### src/rtl/dll_pkg.sv
// Shared types for the doubly-linked-list queue engine and its command arbiter.
// Op encoding keeps the push/pop distinction in a single bit (OP_PUSH_B).
package dll_pkg;

    localparam int ID_N      = 4;
    localparam int W         = 32;
    localparam int ID_W      = (ID_N > 1) ? $clog2(ID_N) : 1;
    localparam int OP_PUSH_B = 1;

    typedef logic [W-1:0]    word_t;
    typedef logic [ID_W-1:0] id_t;
    typedef logic [ID_N-1:0] busy_t;
    typedef logic [ID_N-1:0] empty_t;

    typedef enum logic [1:0] {
        OP_POP_FRONT  = 2'b00,
        OP_POP_BACK   = 2'b01,
        OP_PUSH_FRONT = 2'b10,
        OP_PUSH_BACK  = 2'b11
    } op_t;

    typedef struct packed {
        logic  valid;
        op_t   op;
        word_t dat;
    } arb_req_t;

    function automatic logic is_push(input op_t op);
        logic [1:0] bits;
        bits = op;
        return bits[OP_PUSH_B];
    endfunction

endpackage

### src/rtl/rr_arb.sv
// Round-robin arbiter: one-hot grant to the first request at or after the
// rotating pointer; the pointer moves past the winner only when adv is strobed.
module rr_arb #(
    parameter int N = 4
) (
    input  logic         clk,
    input  logic         rst,
    input  logic [N-1:0] req,
    input  logic         adv,
    output logic [N-1:0] gnt
);

    localparam int PW = (N > 1) ? $clog2(N) : 1;

    logic [PW-1:0] ptr;
    logic [PW-1:0] idx;
    logic [PW-1:0] gnt_idx;
    logic [PW-1:0] ptr_nxt;
    logic          found;

    always_comb begin
        gnt     = '0;
        gnt_idx = ptr;
        idx     = '0;
        found   = 1'b0;
        for (int k = 0; k < N; k++) begin
            idx = PW'((int'(ptr) + k) % N);
            if (!found && req[idx]) begin
                found        = 1'b1;
                gnt[idx]     = 1'b1;
                gnt_idx      = idx;
            end
        end
    end

    // Wrap explicitly so non-power-of-two N never lands on an unused index.
    always_comb begin
        ptr_nxt = (gnt_idx == PW'(N - 1)) ? '0 : gnt_idx + 1'b1;
    end

    always_ff @(posedge clk) begin
        if (rst) begin
            ptr <= '0;
        end else if (adv && found) begin
            ptr <= ptr_nxt;
        end
    end

endmodule

### src/rtl/dll_arb.sv
// Command arbiter in front of the DLL queue engine: round-robin grant per slot,
// one outstanding command per queue ID, pop-on-empty rejection, push stall on full.
module dll_arb
    import dll_pkg::*;
(
    input  logic                clk,
    input  logic                rst,
    input  logic [ID_N-1:0]     req_vld,
    input  logic [2*ID_N-1:0]   req_op,
    input  logic [W*ID_N-1:0]   req_dat,
    output logic [ID_N-1:0]     req_ack,
    output logic [ID_N-1:0]     req_err,
    input  logic [ID_N-1:0]     q_empty,
    input  logic                q_full,
    output logic                cmd_vld,
    output logic [1:0]          cmd_op,
    output logic [ID_W-1:0]     cmd_id,
    output logic [W-1:0]        cmd_dat,
    input  logic                cmd_rdy,
    input  logic                rsp_vld,
    input  logic [ID_W-1:0]     rsp_id,
    output logic [ID_N-1:0]     busy
);

    // cmd handshake: a command transfers on any edge where cmd_vld && cmd_rdy;
    // while cmd_vld && !cmd_rdy every cmd_* output holds its value.

    arb_req_t reqs [ID_N];
    arb_req_t sel;
    id_t      sel_id;
    busy_t    eligible;
    busy_t    arb_in;
    busy_t    gnt;
    busy_t    busy_set;
    busy_t    busy_clr;
    logic     slot;
    logic     any_gnt;
    logic     rejected;
    logic     issue;

    always_comb begin
        eligible = '0;
        for (int i = 0; i < ID_N; i++) begin
            reqs[i].valid = req_vld[i];
            reqs[i].op    = op_t'(req_op[2*i +: 2]);
            reqs[i].dat   = req_dat[W*i +: W];
            eligible[i]   = reqs[i].valid && !busy[i] &&
                            (!is_push(reqs[i].op) || !q_full);
        end
    end

    assign slot   = !cmd_vld || cmd_rdy;
    assign arb_in = slot ? eligible : '0;

    rr_arb #(.N(ID_N)) u_rr (
        .clk (clk),
        .rst (rst),
        .req (arb_in),
        .adv (any_gnt && !rst),
        .gnt (gnt)
    );

    always_comb begin
        sel    = '0;
        sel_id = '0;
        for (int i = 0; i < ID_N; i++) begin
            if (gnt[i]) begin
                sel    = reqs[i];
                sel_id = id_t'(i);
            end
        end
    end

    assign any_gnt  = |gnt;
    // A rejected pop is acknowledged but leaves the cmd register and busy alone.
    assign rejected = any_gnt && sel.valid && !is_push(sel.op) && q_empty[sel_id];
    assign issue    = any_gnt && sel.valid && !rejected;

    assign req_ack = rst ? '0 : gnt;
    assign req_err = (rst || !rejected) ? '0 : gnt;

    always_comb begin
        busy_set = issue ? gnt : '0;
        busy_clr = '0;
        if (rsp_vld) begin
            busy_clr[rsp_id] = 1'b1;
        end
    end

    always_ff @(posedge clk) begin
        if (rst) begin
            busy <= '0;
        end else begin
            busy <= (busy & ~busy_clr) | busy_set;
        end
    end

    always_ff @(posedge clk) begin
        if (rst) begin
            cmd_vld <= 1'b0;
            cmd_op  <= '0;
            cmd_id  <= '0;
            cmd_dat <= '0;
        end else if (issue) begin
            cmd_vld <= 1'b1;
            cmd_op  <= sel.op;
            cmd_id  <= sel_id;
            cmd_dat <= is_push(sel.op) ? sel.dat : '0;
        end else if (cmd_rdy) begin
            cmd_vld <= 1'b0;
        end
    end

    rsp_without_busy: assert property (@(posedge clk) disable iff (rst)
        rsp_vld |-> busy[rsp_id]);

endmodule

### config.mk
export PLATFORM = asap7
export DESIGN_NAME = dll_arb
export DESIGN_NICKNAME = d
export VERILOG_FILES = /design/src/rtl/dll_pkg.sv /design/src/rtl/rr_arb.sv /design/src/rtl/dll_arb.sv
export SDC_FILE = /design/constraint.sdc
export NUM_CORES = 1
export LEC_CHECK = 0
export BUFFER_PORTS_ARGS = -buffer_cell BUFx2_ASAP7_75t_R
export CAP_MARGIN = 0
export CORE_MARGIN = 1.2
export CORE_UTILIZATION = 51
export CORNER = WC
export CTS_BUF_LIST = BUFx4_ASAP7_75t_R BUFx8_ASAP7_75t_R
export CTS_CLUSTER_DIAMETER = 40
export DETAILED_ROUTE_END_ITERATION = 8
export PLACE_DENSITY = 0.92
export SKIP_CTS_REPAIR_TIMING = 1
export SYNTH_ARGS = -nofsm -noshare
export SYNTH_HDL_FRONTEND = slang
export SYNTH_SLANG_ARGS = --single-unit
### constraint.sdc
# times in ps, capacitances in fF
create_clock -name clk -period 805 [get_ports clk]
set_input_delay 0 -clock clk [delete_from_list [all_inputs] [get_ports clk]]
set_output_delay 0 -clock clk [all_outputs]
set_load 1 [all_outputs]
# After elaboration in Yosys (flattened, before gate mapping)
# Cells that the tools add are included.
dict set report word_totals {
  register_bits 43
  input_bits 151
}
dict set report classes {
  n_addsub 4
  n_lt_le_gt_ge 11
  eq_ne 1
  mux 47
  bitwise_logic 6
  reduce_logical 46
}
# op n
set ops {}
lappend ops {{$mux 35} 4}
lappend ops {{$mux 4} 9}
lappend ops {{$mux 32} 1}
lappend ops {{$logic_and 1x1->1} 22}
lappend ops {{$lt 2x3->1 const B} 6}
lappend ops {{$mux 1} 17}
lappend ops {{$logic_not 1->1} 16}
lappend ops {{$or 4x4->4} 4}
lappend ops {{$mux 2} 6}
lappend ops {{$bmux 1 s2} 5}
lappend ops {{$demux 1 s2} 5}
lappend ops {{$ge 2x1->1 const B} 5}
lappend ops {{$logic_or 1x1->1} 6}
lappend ops {{$add 2x1->2 const B} 2}
lappend ops {{$add 2x2->2 const B} 2}
lappend ops {{$and 4x4->4} 1}
lappend ops {{$not 4->4} 1}
lappend ops {{$reduce_or 4->1} 1}
lappend ops {{$eq 2x2->1 const B} 1}
lappend ops {{$reduce_bool 2->1} 1}

# Longest topological paths before layout
# Gate-level depths: netlist of run 1.
dict set report depth {
  word_depth 27
  depth_mapped 10
}

# Hierarchy
# A second synthesis of run 1 with hierarchy kept.
dict set report unflattened {
  cells_unflattened 465
  area_unflattened_um2 51.394
}
# mod n_inst cells_each area_each_um2
set modules_own_cells {}
lappend modules_own_cells {dll_arb 1 415 46.292}
lappend modules_own_cells {rr_arb 1 50 5.103}

# Worst setup path after synthesis of run 1
# No wires, ideal clock.
dict set report synth_path {
  kind {reg2reg}
  start {register cmd_vld}
  end {register cmd_dat[26]}
  setup_ps 29.9
  t_arrival_ps 527.1
  required_time_ps 775.1
  setup_slack_ps 248.1
  path_stages_with_launch 11
  n_path_buf 2
  synth_period_minus_slack_ps 556.9
  cell_sequence {DFFHQNx1 > OR2x2 > BUFx3 > AND3x1 > OA211x2 > OA21x2 > OR4x1 > AO21x2 > BUFx3 > AO21x1 > AOI21x1}
}
dict set report synth_between {
  elab_chain_cells 24
  elab_cells_between_ends 44
  classes_between {26 x mux; 3 x bitwise; 15 x reduce/logical}
}
# element line_no
set synth_lines {}
lappend synth_lines {{from (decl)} dll_arb.sv:15} ;# output logic cmd_vld,
lappend synth_lines {{from (signal assigned)} dll_arb.sv:100} ;# cmd_vld <= 1'b0;
lappend synth_lines {{from (signal assigned)} dll_arb.sv:105} ;# cmd_vld <= 1'b1;
lappend synth_lines {{from (signal assigned)} dll_arb.sv:110} ;# cmd_vld <= 1'b0;
lappend synth_lines {{$logic_not 1->1 *} dll_arb.sv:52} ;# assign slot = !cmd_vld || cmd_rdy;
lappend synth_lines {{$logic_or 1x1->1 *} dll_arb.sv:52}
lappend synth_lines {{$mux 4 *} dll_arb.sv:53} ;# assign arb_in = slot ? eligible : '0;
lappend synth_lines {{$bmux 1 s2} rr_arb.sv:28} ;# if (!found && req[idx]) begin
lappend synth_lines {{$mux 1 (implied by the code)} rr_arb.sv:28}
lappend synth_lines {{$mux 1} rr_arb.sv:28}
lappend synth_lines {{$logic_not 1->1} rr_arb.sv:28}
lappend synth_lines {{$logic_and 1x1->1} rr_arb.sv:28}
lappend synth_lines {{$mux 1} rr_arb.sv:28}
lappend synth_lines {{$logic_not 1->1} rr_arb.sv:28}
lappend synth_lines {{$logic_and 1x1->1} rr_arb.sv:28}
lappend synth_lines {{$mux 1} rr_arb.sv:28}
lappend synth_lines {{$logic_not 1->1} rr_arb.sv:28}
lappend synth_lines {{$logic_and 1x1->1} rr_arb.sv:28}
lappend synth_lines {{$mux 4 *} rr_arb.sv:28}
lappend synth_lines {{branches (longest 9 deep; another with $mux 2)} -}
lappend synth_lines {{to (signal assigned)} dll_arb.sv:108} ;# cmd_dat <= is_push(sel.op) ? sel.dat : '0;
lappend synth_lines {{to (decl)} dll_arb.sv:18} ;# output logic [W-1:0] cmd_dat,
# Every way passes the cells marked *. The select of a mux whose other input is x is not followed.
# A chain may end at the register's enable or synchronous reset.

# Worst setup path in the final report of run 1
dict set report layout_path {
  start {register cmd_vld}
  end {output port req_err[3]}
}
dict set report layout_between {
  elab_chain_cells 25
  elab_cells_between_ends 44
  classes_between {26 x mux; 3 x bitwise; 15 x reduce/logical}
}
# element line_no
set layout_lines {}
lappend layout_lines {{$logic_not 1->1 *} dll_arb.sv:52}
lappend layout_lines {{$logic_or 1x1->1 *} dll_arb.sv:52}
lappend layout_lines {{$mux 4 *} dll_arb.sv:53}
lappend layout_lines {{$bmux 1 s2} rr_arb.sv:28}
lappend layout_lines {{$mux 1 (implied by the code)} rr_arb.sv:28}
lappend layout_lines {{$mux 1} rr_arb.sv:28}
lappend layout_lines {{$logic_not 1->1} rr_arb.sv:28}
lappend layout_lines {{$logic_and 1x1->1} rr_arb.sv:28}
lappend layout_lines {{$mux 1} rr_arb.sv:28}
lappend layout_lines {{$logic_not 1->1} rr_arb.sv:28}
lappend layout_lines {{$logic_and 1x1->1} rr_arb.sv:28}
lappend layout_lines {{$mux 1} rr_arb.sv:28}
lappend layout_lines {{$logic_not 1->1} rr_arb.sv:28}
lappend layout_lines {{$logic_and 1x1->1} rr_arb.sv:28}
lappend layout_lines {{$mux 4 *} rr_arb.sv:28}
lappend layout_lines {{branches (longest 9 deep; another with $mux 2)} -}
lappend layout_lines {{$mux 4 *} dll_arb.sv:80} ;# assign req_err = (rst || !rejected) ? '0 : gnt;
lappend layout_lines {{to (decl)} dll_arb.sv:12} ;# output logic [ID_N-1:0] req_err,
# Marked as above.

==> impl_metrics.tcl, run 1 <==
set metrics [dict create \
    grt_overflow 0 \
    skew_ps 5.590 \
    ir_drop_uv 1673 \
    final_hold_viol_count 0 \
    syn-num-nets 544 \
    synth_warnings 1 \
    wl_m2_um 451 \
    gp_congestion 0.5707 \
    antennaDiodeCount 0 \
    start_util 0.5311 \
    drt-vias-per-instance 7.137 \
    grtUsagem2 0.2397 \
    grt_pass1_wl_mm 2.148 \
    yosys-top-cells-area "DFFHQNx1 27%, AO21x1 13%, AO222x2 13%, AOI21x1 9.9%, NAND2x1 8.0%" \
    tritoncts "done" \
    setup_tns_ps 0 \
    synth-seq-cells 43 \
    grt_busiest_layer "M2" \
    startpoint_type "register" \
    postPlaceCellArea_um2 59.92 \
    drive_gt1_frac 0.5166 \
    r2r_setup_slack_ps 154 \
    drv_slew 0 \
    synthCells 393 \
    arrival_ps 672 \
    die_h_um 11.90 \
    hold_depth 3 \
    whs_endpoint "busy[0]" \
    r2r-start "u_rr.ptr[1]" \
    yosysTopAreaCell "DFFHQNx1" \
    postSynthAreaPerCell_um2 0.1172 \
    max_freq_ghz 1.488 \
    async_reset_ff_frac 0 \
    wl_mm 1.447 \
    synth_top_area_frac 0.2722 \
    m3_usage 0.2342 \
    drc 0 \
    grt_max_degree 41 \
    path_class "reg2out" \
    wl_per_cell_um 2.160 \
    nFillCells 434 \
    wl_m3_um 677 \
    power.leakage_nw 754.0 \
    die_x_um 11.90 \
    grt_pass1_vias 4505 \
    root_buffer "BUFx4" \
    fin_crit_ps 671.9 \
    drtPass1Iterations 4 \
    m4_length_um 202 \
    r2r_cells 8 \
    hold_path_class "in2reg" \
    cp-end-kind "output port" \
    setup_violations 0 \
    vias 4782 \
    multi_input_area_um2 28.24 \
    htree_levels 2 \
    cts.sinks 43 \
    timing.rr.end "cmd_op[0]" \
    cts_buffer_depth 2 \
    grt_use_m4 0.04633 \
    rsz0062_at_grt "false" \
    rows 34 \
    ys.flop_type "DFFHQNx1" \
    required_ps 805 \
    slew_headroom 0.1813 \
    io_buffers 199 \
    cts_buffers 5 \
    final_net_count 753 \
    track_usage 0.1164 \
    worst_pin_slew_ps 262.0 \
    drt-initial-drc-count 115 \
    path_max_fanout 27 \
    core_um2 86.75 \
    finalInstanceArea_um2 63.29 \
    io_pins 200 \
    yosysSeqAreaShare 0.2722 \
    die_area_um2 141.7 \
    areaGrowthSynthToFinish_pct 37.37 \
    timing.final.crit_share 0.8347 \
    powerDensity_nw_per_um2 4531 \
    syn_area_um2 46.07 \
    status "complete, no violations" \
    insertion_delay_ps 81 \
    cap_violations 0 \
    dp_hpwl_mm 1.123 \
    final-seq-area_um2 12.54 \
    min_from "rsp_id[1]" \
    synth.distinct_cells 31 \
    path_clk_slew_ps 36 \
    ant_nets 0 \
]
-- critical path, stage by stage (launching register included) --
cell      delay [ps]
DFFHQNx1         103
OR2x2             69
AND3x1            76
OR4x1            115
BUFx2            122
AND3x1            63
BUFx2             30
-- logic make-up (layout without fill, tap and decap cells) --
logic type      after synthesis  count (layout)  share of synthesized area
compound gates              168             168                     0.4326
simple gates                 92              92                     0.1804
buf+inv                      90             299                     0.1149
flops                        43              43                     0.2722
-- state kept, by name, indices dropped and copies added (netlist names) --
register / flops
u_rr.ptr: 2
cmd_vld: 1
cmd_dat: 32
cmd_op: 2
busy: 4
cmd_id: 2
-- per-stage QoR --
step	setup WS (ps)	hold WS, ps	std cells	utilization	power [mW]
2_1_floorplan	248.1	35.94	393	-	0.2262
3_3_place_gp	187.1	68.84	627	0.6908	0.2546
3_5_place_dp	167.8	68.87	627	0.6908	0.2576
4_1_cts	145.4	-23.58	634	0.6993	0.2836
5_1_grt	114.4	1.535	670	0.7296	0.2973
6_report	133.1	1.763	670	0.7296	0.2868
-- final cells by class --
type / instances / share of cell area
repair buffers: 240 / 0.2767
flip-flops and latches: 43 / 0.1981
inverters: 52 / 0.03594
well taps: 68 / 0.03133
multi-input cells: 260 / 0.4462
clock inverters: 1 / 0.0009214
clock buffers: 6 / 0.01083
-- worst max-delay path by stage --
stage | depth (start not counted) | startpoint | slack (ps) | to
finish | 6 | cmd_vld | 133 | req_err[3]
global route | 6 | cmd_vld | 114 | req_err[0]
CTS | 6 | cmd_vld | 145 | req_err[3]
detailed placement | 8 | u_rr.ptr[1] | 168 | cmd_op[0]
global placement | 8 | u_rr.ptr[1] | 187 | cmd_op[0]
floorplan | 10 | cmd_vld | 248 | cmd_dat[26]
-- Yosys cell counts, types with 2 or more instances --
cell type  count
OR2x2          3
DFFHQNx1      43
NAND2x1       42
OR4x1          3
NOR2x1         4
AO21x1        69
AND3x1        12
OR3x1         10
AO32x1         7
BUFx6f         2
BUFx3          7
AND2x2        13
AO222x2       33
AOI22x1        2
INVx1         52
OA21x2         4
AOI221x1       2
BUFx2         29
AND4x1         2
AOI21x1       39
OA211x2        5
-- per-layer routing --
layer	vias to the layer above	share of wire
M1	1838	-
M2	2406	0.31
M3	415	0.47
M4	123	0.14
M5	0	0.080
M6	0	0
M7	-	0
-- layout by cell type, fill, tap and decap left out, drive strengths merged --
cell type  Yosys  final
AOI211         1      1
AND4           2      2
BUF           38    246
OAI21          1      1
AOI21         39     39
AOI22          2      2
DFFHQN        43     43
OA33           1      1
AO21          70     70
OR2            3      3
AND3          12     12
OR3           10     10
AO211          1      1
INV           52     53
NAND3          1      1
AO221          1      1
AO222         33     33
OA211          5      5
AND2          14     14
OR4            3      3
NAND2         43     43
OA21           4      4
NOR2           4      4
AOI221         2      2
AO32           7      7
OA22           1      1
-- power breakdown --
group,internal [mW],switching (mW)
sequential,0.0747,0.00903
clock,0.0123,0.0155
combinational,0.0842,0.0903
No activity file was read; power rests on OpenSTA's default activity.
==> run 2: changes to the inputs <==
--- a/config.mk
+++ b/config.mk
@@ -5,15 +5,16 @@
 export SDC_FILE = /design/constraint.sdc
 export NUM_CORES = 1
 export LEC_CHECK = 0
+export ABC_AREA = 1
 export BUFFER_PORTS_ARGS = -buffer_cell BUFx2_ASAP7_75t_R
 export CAP_MARGIN = 0
 export CORE_MARGIN = 1.2
-export CORE_UTILIZATION = 51
+export CORE_UTILIZATION = 46
 export CORNER = WC
 export CTS_BUF_LIST = BUFx4_ASAP7_75t_R BUFx8_ASAP7_75t_R
 export CTS_CLUSTER_DIAMETER = 40
 export DETAILED_ROUTE_END_ITERATION = 8
-export PLACE_DENSITY = 0.92
+export PLACE_DENSITY = 0.83
 export SKIP_CTS_REPAIR_TIMING = 1
 export SYNTH_ARGS = -nofsm -noshare
 export SYNTH_HDL_FRONTEND = slang
==> constraint.sdc (replaced) <==
# times in ps, capacitances in fF
create_clock -name clk -period 585 [get_ports clk]
set_input_delay 0 -clock clk [delete_from_list [all_inputs] [get_ports clk]]
set_output_delay 0 -clock clk [all_outputs]
set_load 1 [all_outputs]
==> run 2 against run 1 <==
The run now ends with hold timing, setup timing unresolved. Worst setup slack worse by 290 ps. Synthesized cell count grew 42%. Cell area grew 48%. Global-route usage is 1.1 points lower.
==> impl_metrics.tcl, run 2 <==
set metrics [dict create \
    yosysSeqAreaShare 0.2051 \
    drt-initial-drc-count 66 \
    cp_num_buf_inv 3 \
    die_area_um2 194.0 \
    drive_gt1_frac 0.5933 \
    arrival_ps 740 \
    grt_pass1_vias 5726 \
    slew_headroom 0.3253 \
    die_h_um 13.93 \
    yosys-top-cells-area "DFFHQNx1 21%, OAI21x1 16%, AND2x2 13%, AOI21x1 9.9%, INVx1 5.4%" \
    grt_pass1_wl_mm 2.679 \
    synth_fa_ha_area_frac 0 \
    drt-vias-per-instance 6.432 \
    final_common_cell "BUFx2" \
    multi_input_area_um2 43.36 \
    ys.flop_type "DFFHQNx1" \
    synth-seq-cells 43 \
    worst_slack_ps -155.4 \
    cp-end-kind "output port" \
    timing.final.crit_share 1.266 \
    io_pins 200 \
    grt_overflow 0 \
    path_cells "NOR2x2 -> NOR2x2 -> NAND3x2 -> NAND2x1 -> OAI21x1 -> BUFx6f -> NOR2x2 -> NAND2x1 -> NAND2x1 -> NOR2x1 -> BUFx3 -> AOI21x1 -> OAI21x1 -> AOI21x1 -> NAND2x2 -> NOR2x2 -> BUFx3" \
    start_util 0.4710 \
    m3_usage 0.2078 \
    status "finished with violations" \
    antennaDiodeCount 0 \
    timing.rr.end "cmd_dat[14]" \
    drtPass1Iterations 4 \
    r2r_setup_slack_ps -140 \
    drv_slew 0 \
    io_buffers 199 \
    gp_congestion 0.6020 \
    track_usage 0.1057 \
    path_class "reg2out" \
    cts.sinks 43 \
    synth_compound_gate_area_share 0.3586 \
    core_um2 129.8 \
    final_net_count 1082 \
    drc 0 \
    syn-num-nets 711 \
    die_x_um 13.93 \
    path_clk_slew_ps 43 \
    fin_crit_ps 740.4 \
    areaGrowthSynthToFinish_pct 53.46 \
    final-seq-area_um2 12.54 \
    final_hold_viol_count 3 \
    top_regs "cmd_dat: 32 flops, busy: 4 flops" \
    final_cell_mix "349 x BUFx2, 91 x AND2x2, 86 x OAI21x1, 71 x INVx1, 52 x AOI21x1" \
    synth_warnings 1 \
    crit_start "cmd_vld" \
    root_buffer "BUFx4" \
    setup_tns_ps -6233 \
    tritoncts "done" \
    vias 6535 \
    yosysMostFrequentCell "AND2x2" \
    hold_depth 5 \
    r2r-start "cmd_vld" \
    synth.distinct_cells 25 \
    cp_slowest_stage_delay_ps 101 \
    skew_ps 5.471 \
    synth_xor_area_frac 0.005246 \
    ant_nets 0 \
    rows 42 \
    htree_levels 2 \
    whs_endpoint "cmd_dat[13]" \
    startpoint_type "register" \
    synth_comb_area_leader "compound AO/OA/AOI/OAI gates" \
    cp_top_family "simple AND/OR/NAND/NOR gates" \
    postSynthAreaPerCell_um2 0.1092 \
    syn_area_um2 61.15 \
    dp_hpwl_mm 1.478 \
    worst_pin_slew_ps 215.9 \
    whs_ps -1.401 \
    dp.cells 902 \
    crit_top_cell "NOR2x2" \
    max_freq_ghz 1.351 \
    yosysTopAreaCell "DFFHQNx1" \
    synthCells 560 \
    async_reset_ff_frac 0 \
    cts_buffers 5 \
    largest_reg_flops 32 \
    grt_max_degree 33 \
    largest-register "cmd_dat" \
    violations "hold timing, setup timing" \
    wl_per_cell_um 1.882 \
    grtUsagem2 0.2287 \
    insertion_delay_ps 85 \
    synthSimpleGateAreaFrac 0.3295 \
    required_ps 585 \
    nFillCells 578 \
    rsz0062_at_grt "true" \
    r2r_cells 20 \
    cts_buffer_depth 2 \
    cap_violations 0 \
    grt_busiest_layer "M2" \
    grt_use_m4 0.03290 \
    path_max_fanout 5 \
    setup_violations 50 \
    hold_path_class "in2reg" \
    wl_mm 1.912 \
    synth_commonest_cells "91 x AND2x2, 86 x OAI21x1, 76 x INVx1" \
    synth_top_area_frac 0.2051 \
    min_from "req_dat[13]" \
    slowest_stage "DFFHQNx1" \
    fin_cells 1016 \
]
-- run 2: worst max path at each step --
stage,end,slack (ps),cells past startpoint
floorplan,cmd_dat[20],-79,17
global placement,busy[2],-84,16
detailed placement,busy[2],-100,16
CTS,req_err[2],-180,16
global route,req_err[3],-183,17
finish,req_err[3],-155,17
-- run 2: metrics by stage --
stage	setup WS (ps)	cell area [um2]	hold slack, ps	utilization
6_report	-155.4	93.84	-1.401	0.7228
2_1_floorplan	-78.89	61.59	13.73	-
4_1_cts	-180.2	84.32	-45.46	0.6495
5_1_grt	-183.3	93.84	-0.2128	0.7228
3_5_place_dp	-100.4	83.51	51.89	0.6433
3_3_place_gp	-84.32	83.51	50.28	0.6433
-- run 2: layer usage --
metal / vias to the layer above / wire [um] / part of all wire
M3: 539 / 924 / 0.48
M4: 130 / 224 / 0.12
M5: 2 / 148 / 0.077
M6: 2 / 0 / 0
M7: - / 0 / 0
M2: 3313 / 615 / 0.32
M1: 2549 / - / -
-- run 2: layout make-up --
type,instances,area share
Clock buffer,5,0.005438
Clock inverter,3,0.003108
Inverter,80,0.03884
Multi-Input combinational cell,403,0.4621
Sequential cell,43,0.1336
Tap cell,84,0.02610
Timing Repair Buffer,398,0.3308
-- run 2: worst register-to-register path, stage delays in order, from the launching register on --
cell	delay (ps)
DFFHQNx1	101
NOR2x2	49
NOR2x2	39
AOI21x1	30
OAI21x1	27
NAND2x2	34
BUFx3	36
NAND2x2	18
NOR2x2	32
NAND2x1	22
NAND2x1	22
NOR2x1	29
BUFx3	36
AOI21x1	20
OAI21x1	19
AOI21x1	35
BUFx2	40
BUFx2	26
BUFx5	42
OAI21x1	22
AOI21x1	20
-- run 2: kinds of logic (layout without fill, tap and decap cells) --
kind of cell              after synthesis  after routing
and+or+nand+nor                       204            204
AOI/OAI and AO/OA                     197            197
buffers and inverters                 114            486
DFF                                    43             43
xor gates and xnor gates                2              2
Power of run 2 is not shown: default switching activity piles up to over one toggle a cycle in this logic, so the estimate is an artifact.
==> run 3: changes to the inputs <==
--- a/config.mk
+++ b/config.mk
@@ -5,11 +5,11 @@
 export SDC_FILE = /design/constraint.sdc
 export NUM_CORES = 1
 export LEC_CHECK = 0
-export ABC_AREA = 1
+export ABC_AREA = 0
 export BUFFER_PORTS_ARGS = -buffer_cell BUFx2_ASAP7_75t_R
 export CAP_MARGIN = 0
 export CORE_MARGIN = 1.2
-export CORE_UTILIZATION = 46
+export CORE_UTILIZATION = 43
 export CORNER = WC
 export CTS_BUF_LIST = BUFx4_ASAP7_75t_R BUFx8_ASAP7_75t_R
 export CTS_CLUSTER_DIAMETER = 40
==> run 3 against run 2 <==
Sequential cell count stayed put. Routed wire length fell by 22%. Sequential share of layout area grew 5.8 points. Global-route usage is 0.62 points lower. The flow now finishes without violations. Clock skew increased by 0.75 ps. Non-clock buffer count down 138. Maximum frequency is 27% higher. Critical path type unchanged.
==> impl_metrics.tcl, run 3 (synthesis results as in run 1) <==
set metrics [dict create \
    dp_hpwl_mm 1.155 \
    track_usage 0.09950 \
    drt-initial-drc-count 108 \
    dp.cells 640 \
    cts.sinks 43 \
    timing.rr.end "cmd_dat[30]" \
    final_net_count 773 \
    cap_violations 0 \
    nFillCells 555 \
    gp_congestion 0.5446 \
    multi_input_area_um2 28.37 \
    min_from "req_dat[78]" \
    crit_top_cell "OR4x1" \
    drive_gt1_frac 0.5345 \
    slowest_stage "DFFHQNx1" \
    grt_overflow 0 \
    top_regs "cmd_dat: 32 flops, busy: 4 flops" \
    timing.final.crit_share 0.9986 \
    status "complete, no violations" \
    cp_slowest_stage_delay_ps 106 \
    startpoint_type "register" \
    slew_headroom 0.4076 \
    root_buffer "BUFx4" \
    r2r_cells 9 \
    power.leakage_nw 801.2 \
    die_area_um2 162.6 \
    grt_pass1_vias 4460 \
    power_mw 0.4062 \
    final-seq-area_um2 12.54 \
    path_class "reg2out" \
    areaGrowthSynthToFinish_pct 42.34 \
    m3_usage 0.1847 \
    path_cells "NOR2x1 -> OR4x1 -> OA211x2 -> AO32x1 -> OR4x1 -> AOI21x1 -> AND3x1 -> BUFx3" \
    fin_crit_ps 584.2 \
    drt-vias-per-instance 7.037 \
    dpl_worst_slack_ps -6.837 \
    cp-end-kind "output port" \
    rows 37 \
    io_buffers 199 \
    cp_num_buf_inv 1 \
    cp_top_family "simple AND/OR/NAND/NOR gates" \
    cts_buffer_depth 2 \
    grt_use_m4 0.04401 \
    die_h_um 12.75 \
    fin_util 0.6398 \
    wl_mm 1.485 \
    rsz0062_at_grt "true" \
    final_hold_viol_count 0 \
    htree_levels 2 \
    setup_tns_ps 0 \
    cp.depth 8 \
    setup_violations 0 \
    start_util 0.4495 \
    wl_per_cell_um 2.131 \
    skew_ps 6.223 \
    drtPass1Iterations 4 \
    arrival_ps 584 \
    antennaDiodeCount 0 \
    r2r_setup_slack_ps 18 \
    fin_cells 697 \
    hold_path_class "in2reg" \
    path_clk_slew_ps 41 \
    worst_pin_slew_ps 189.6 \
    final_cell_mix "247 x BUFx2, 69 x AO21x1, 52 x INVx1, 43 x DFFHQNx1, 42 x NAND2x1" \
    required_ps 585 \
    tritoncts "done" \
    ant_nets 0 \
    drv_slew 0 \
    cts_buffers 5 \
    grtUsagem2 0.2155 \
    powerDensity_nw_per_um2 6194 \
    die_x_um 12.75 \
    grt_pass1_wl_mm 2.146 \
    hold_depth 5 \
    path_max_fanout 4 \
    core_um2 102.5 \
    whs_endpoint "cmd_dat[14]" \
    largest-register "cmd_dat" \
    insertion_delay_ps 83 \
    grt_max_degree 35 \
    max_freq_ghz 1.712 \
    worst_slack_ps 0.8370 \
    ir_drop_uv 2623 \
    grt_busiest_layer "M2" \
    drc 0 \
    vias 4905 \
    final_common_cell "BUFx2" \
    r2r-start "cmd_vld" \
    io_pins 200 \
    largest_reg_flops 32 \
]
-- run 3: cell count changes in the layout (fill, tap and decap cells not counted), moves of 15 or more --
cell / before / now
INVx1: 71 / 52
NAND2x1: 27 / 42
AO21x1: 37 / 69
BUFx2: 349 / 247
BUFx3: 27 / 7
NOR2x2: 19 / 0
AO222x2: 0 / 33
OAI21x1: 86 / 1
AND2x2: 91 / 13
NOR2x1: 20 / 4
-- run 3: per-layer routing --
metal / up-vias / wire, um
M2: 2455 / 487
M7: - / 0
M5: 0 / 124
M6: 0 / 0
M1: 1879 / -
M4: 114 / 214
M3: 457 / 659
-- run 3: cell type report --
cell class                      instances  share of cell area
Tap cell                               74             0.03290
Multi-Input combinational cell        260              0.4326
Clock inverter                          3            0.003557
Timing Repair Buffer                  260              0.2972
Inverter                               52             0.03468
Sequential cell                        43              0.1912
Clock buffer                            5            0.007781
-- run 3: worst register-to-register path: stages, from the launching register on --
cell and delay, ps:
DFFHQNx1 106, NOR2x1 42, OR4x1 59, OA211x2 62
AO32x1 52, OR4x1 68, AO21x2 50, BUFx6f 40
AO21x1 43, AOI21x1 19
-- run 3: power breakdown --
group	total (mW)	leakage (nW)	internal (mW)	switching [mW]
Clock	0.0378	11.8	0.0140	0.0238
Combinational	0.253	675	0.125	0.127
Sequential	0.115	115	0.103	0.0124
Total	0.406	801	0.242	0.163
-- run 3: worst max path at each step --
stage,slack [ps],startpoint,endpoint
4_1_cts,-38,cmd_vld,req_err[0]
5_1_grt,-12,cmd_vld,req_err[3]
6_report,0.8,cmd_vld,req_err[3]
3_3_place_gp,11,cmd_vld,cmd_op[0]
2_1_floorplan,28,cmd_vld,cmd_dat[26]
3_5_place_dp,-7,cmd_vld,cmd_op[0]
-- run 3: metrics by stage --
step / cell area (um2) / hold WS, ps
global route: 65.58 / 1.111
CTS: 61.70 / -33.12
detailed placement: 60.96 / 62.99
finish: 65.58 / 1.301
global placement: 60.96 / 60.58
floorplan: 46.07 / 35.94
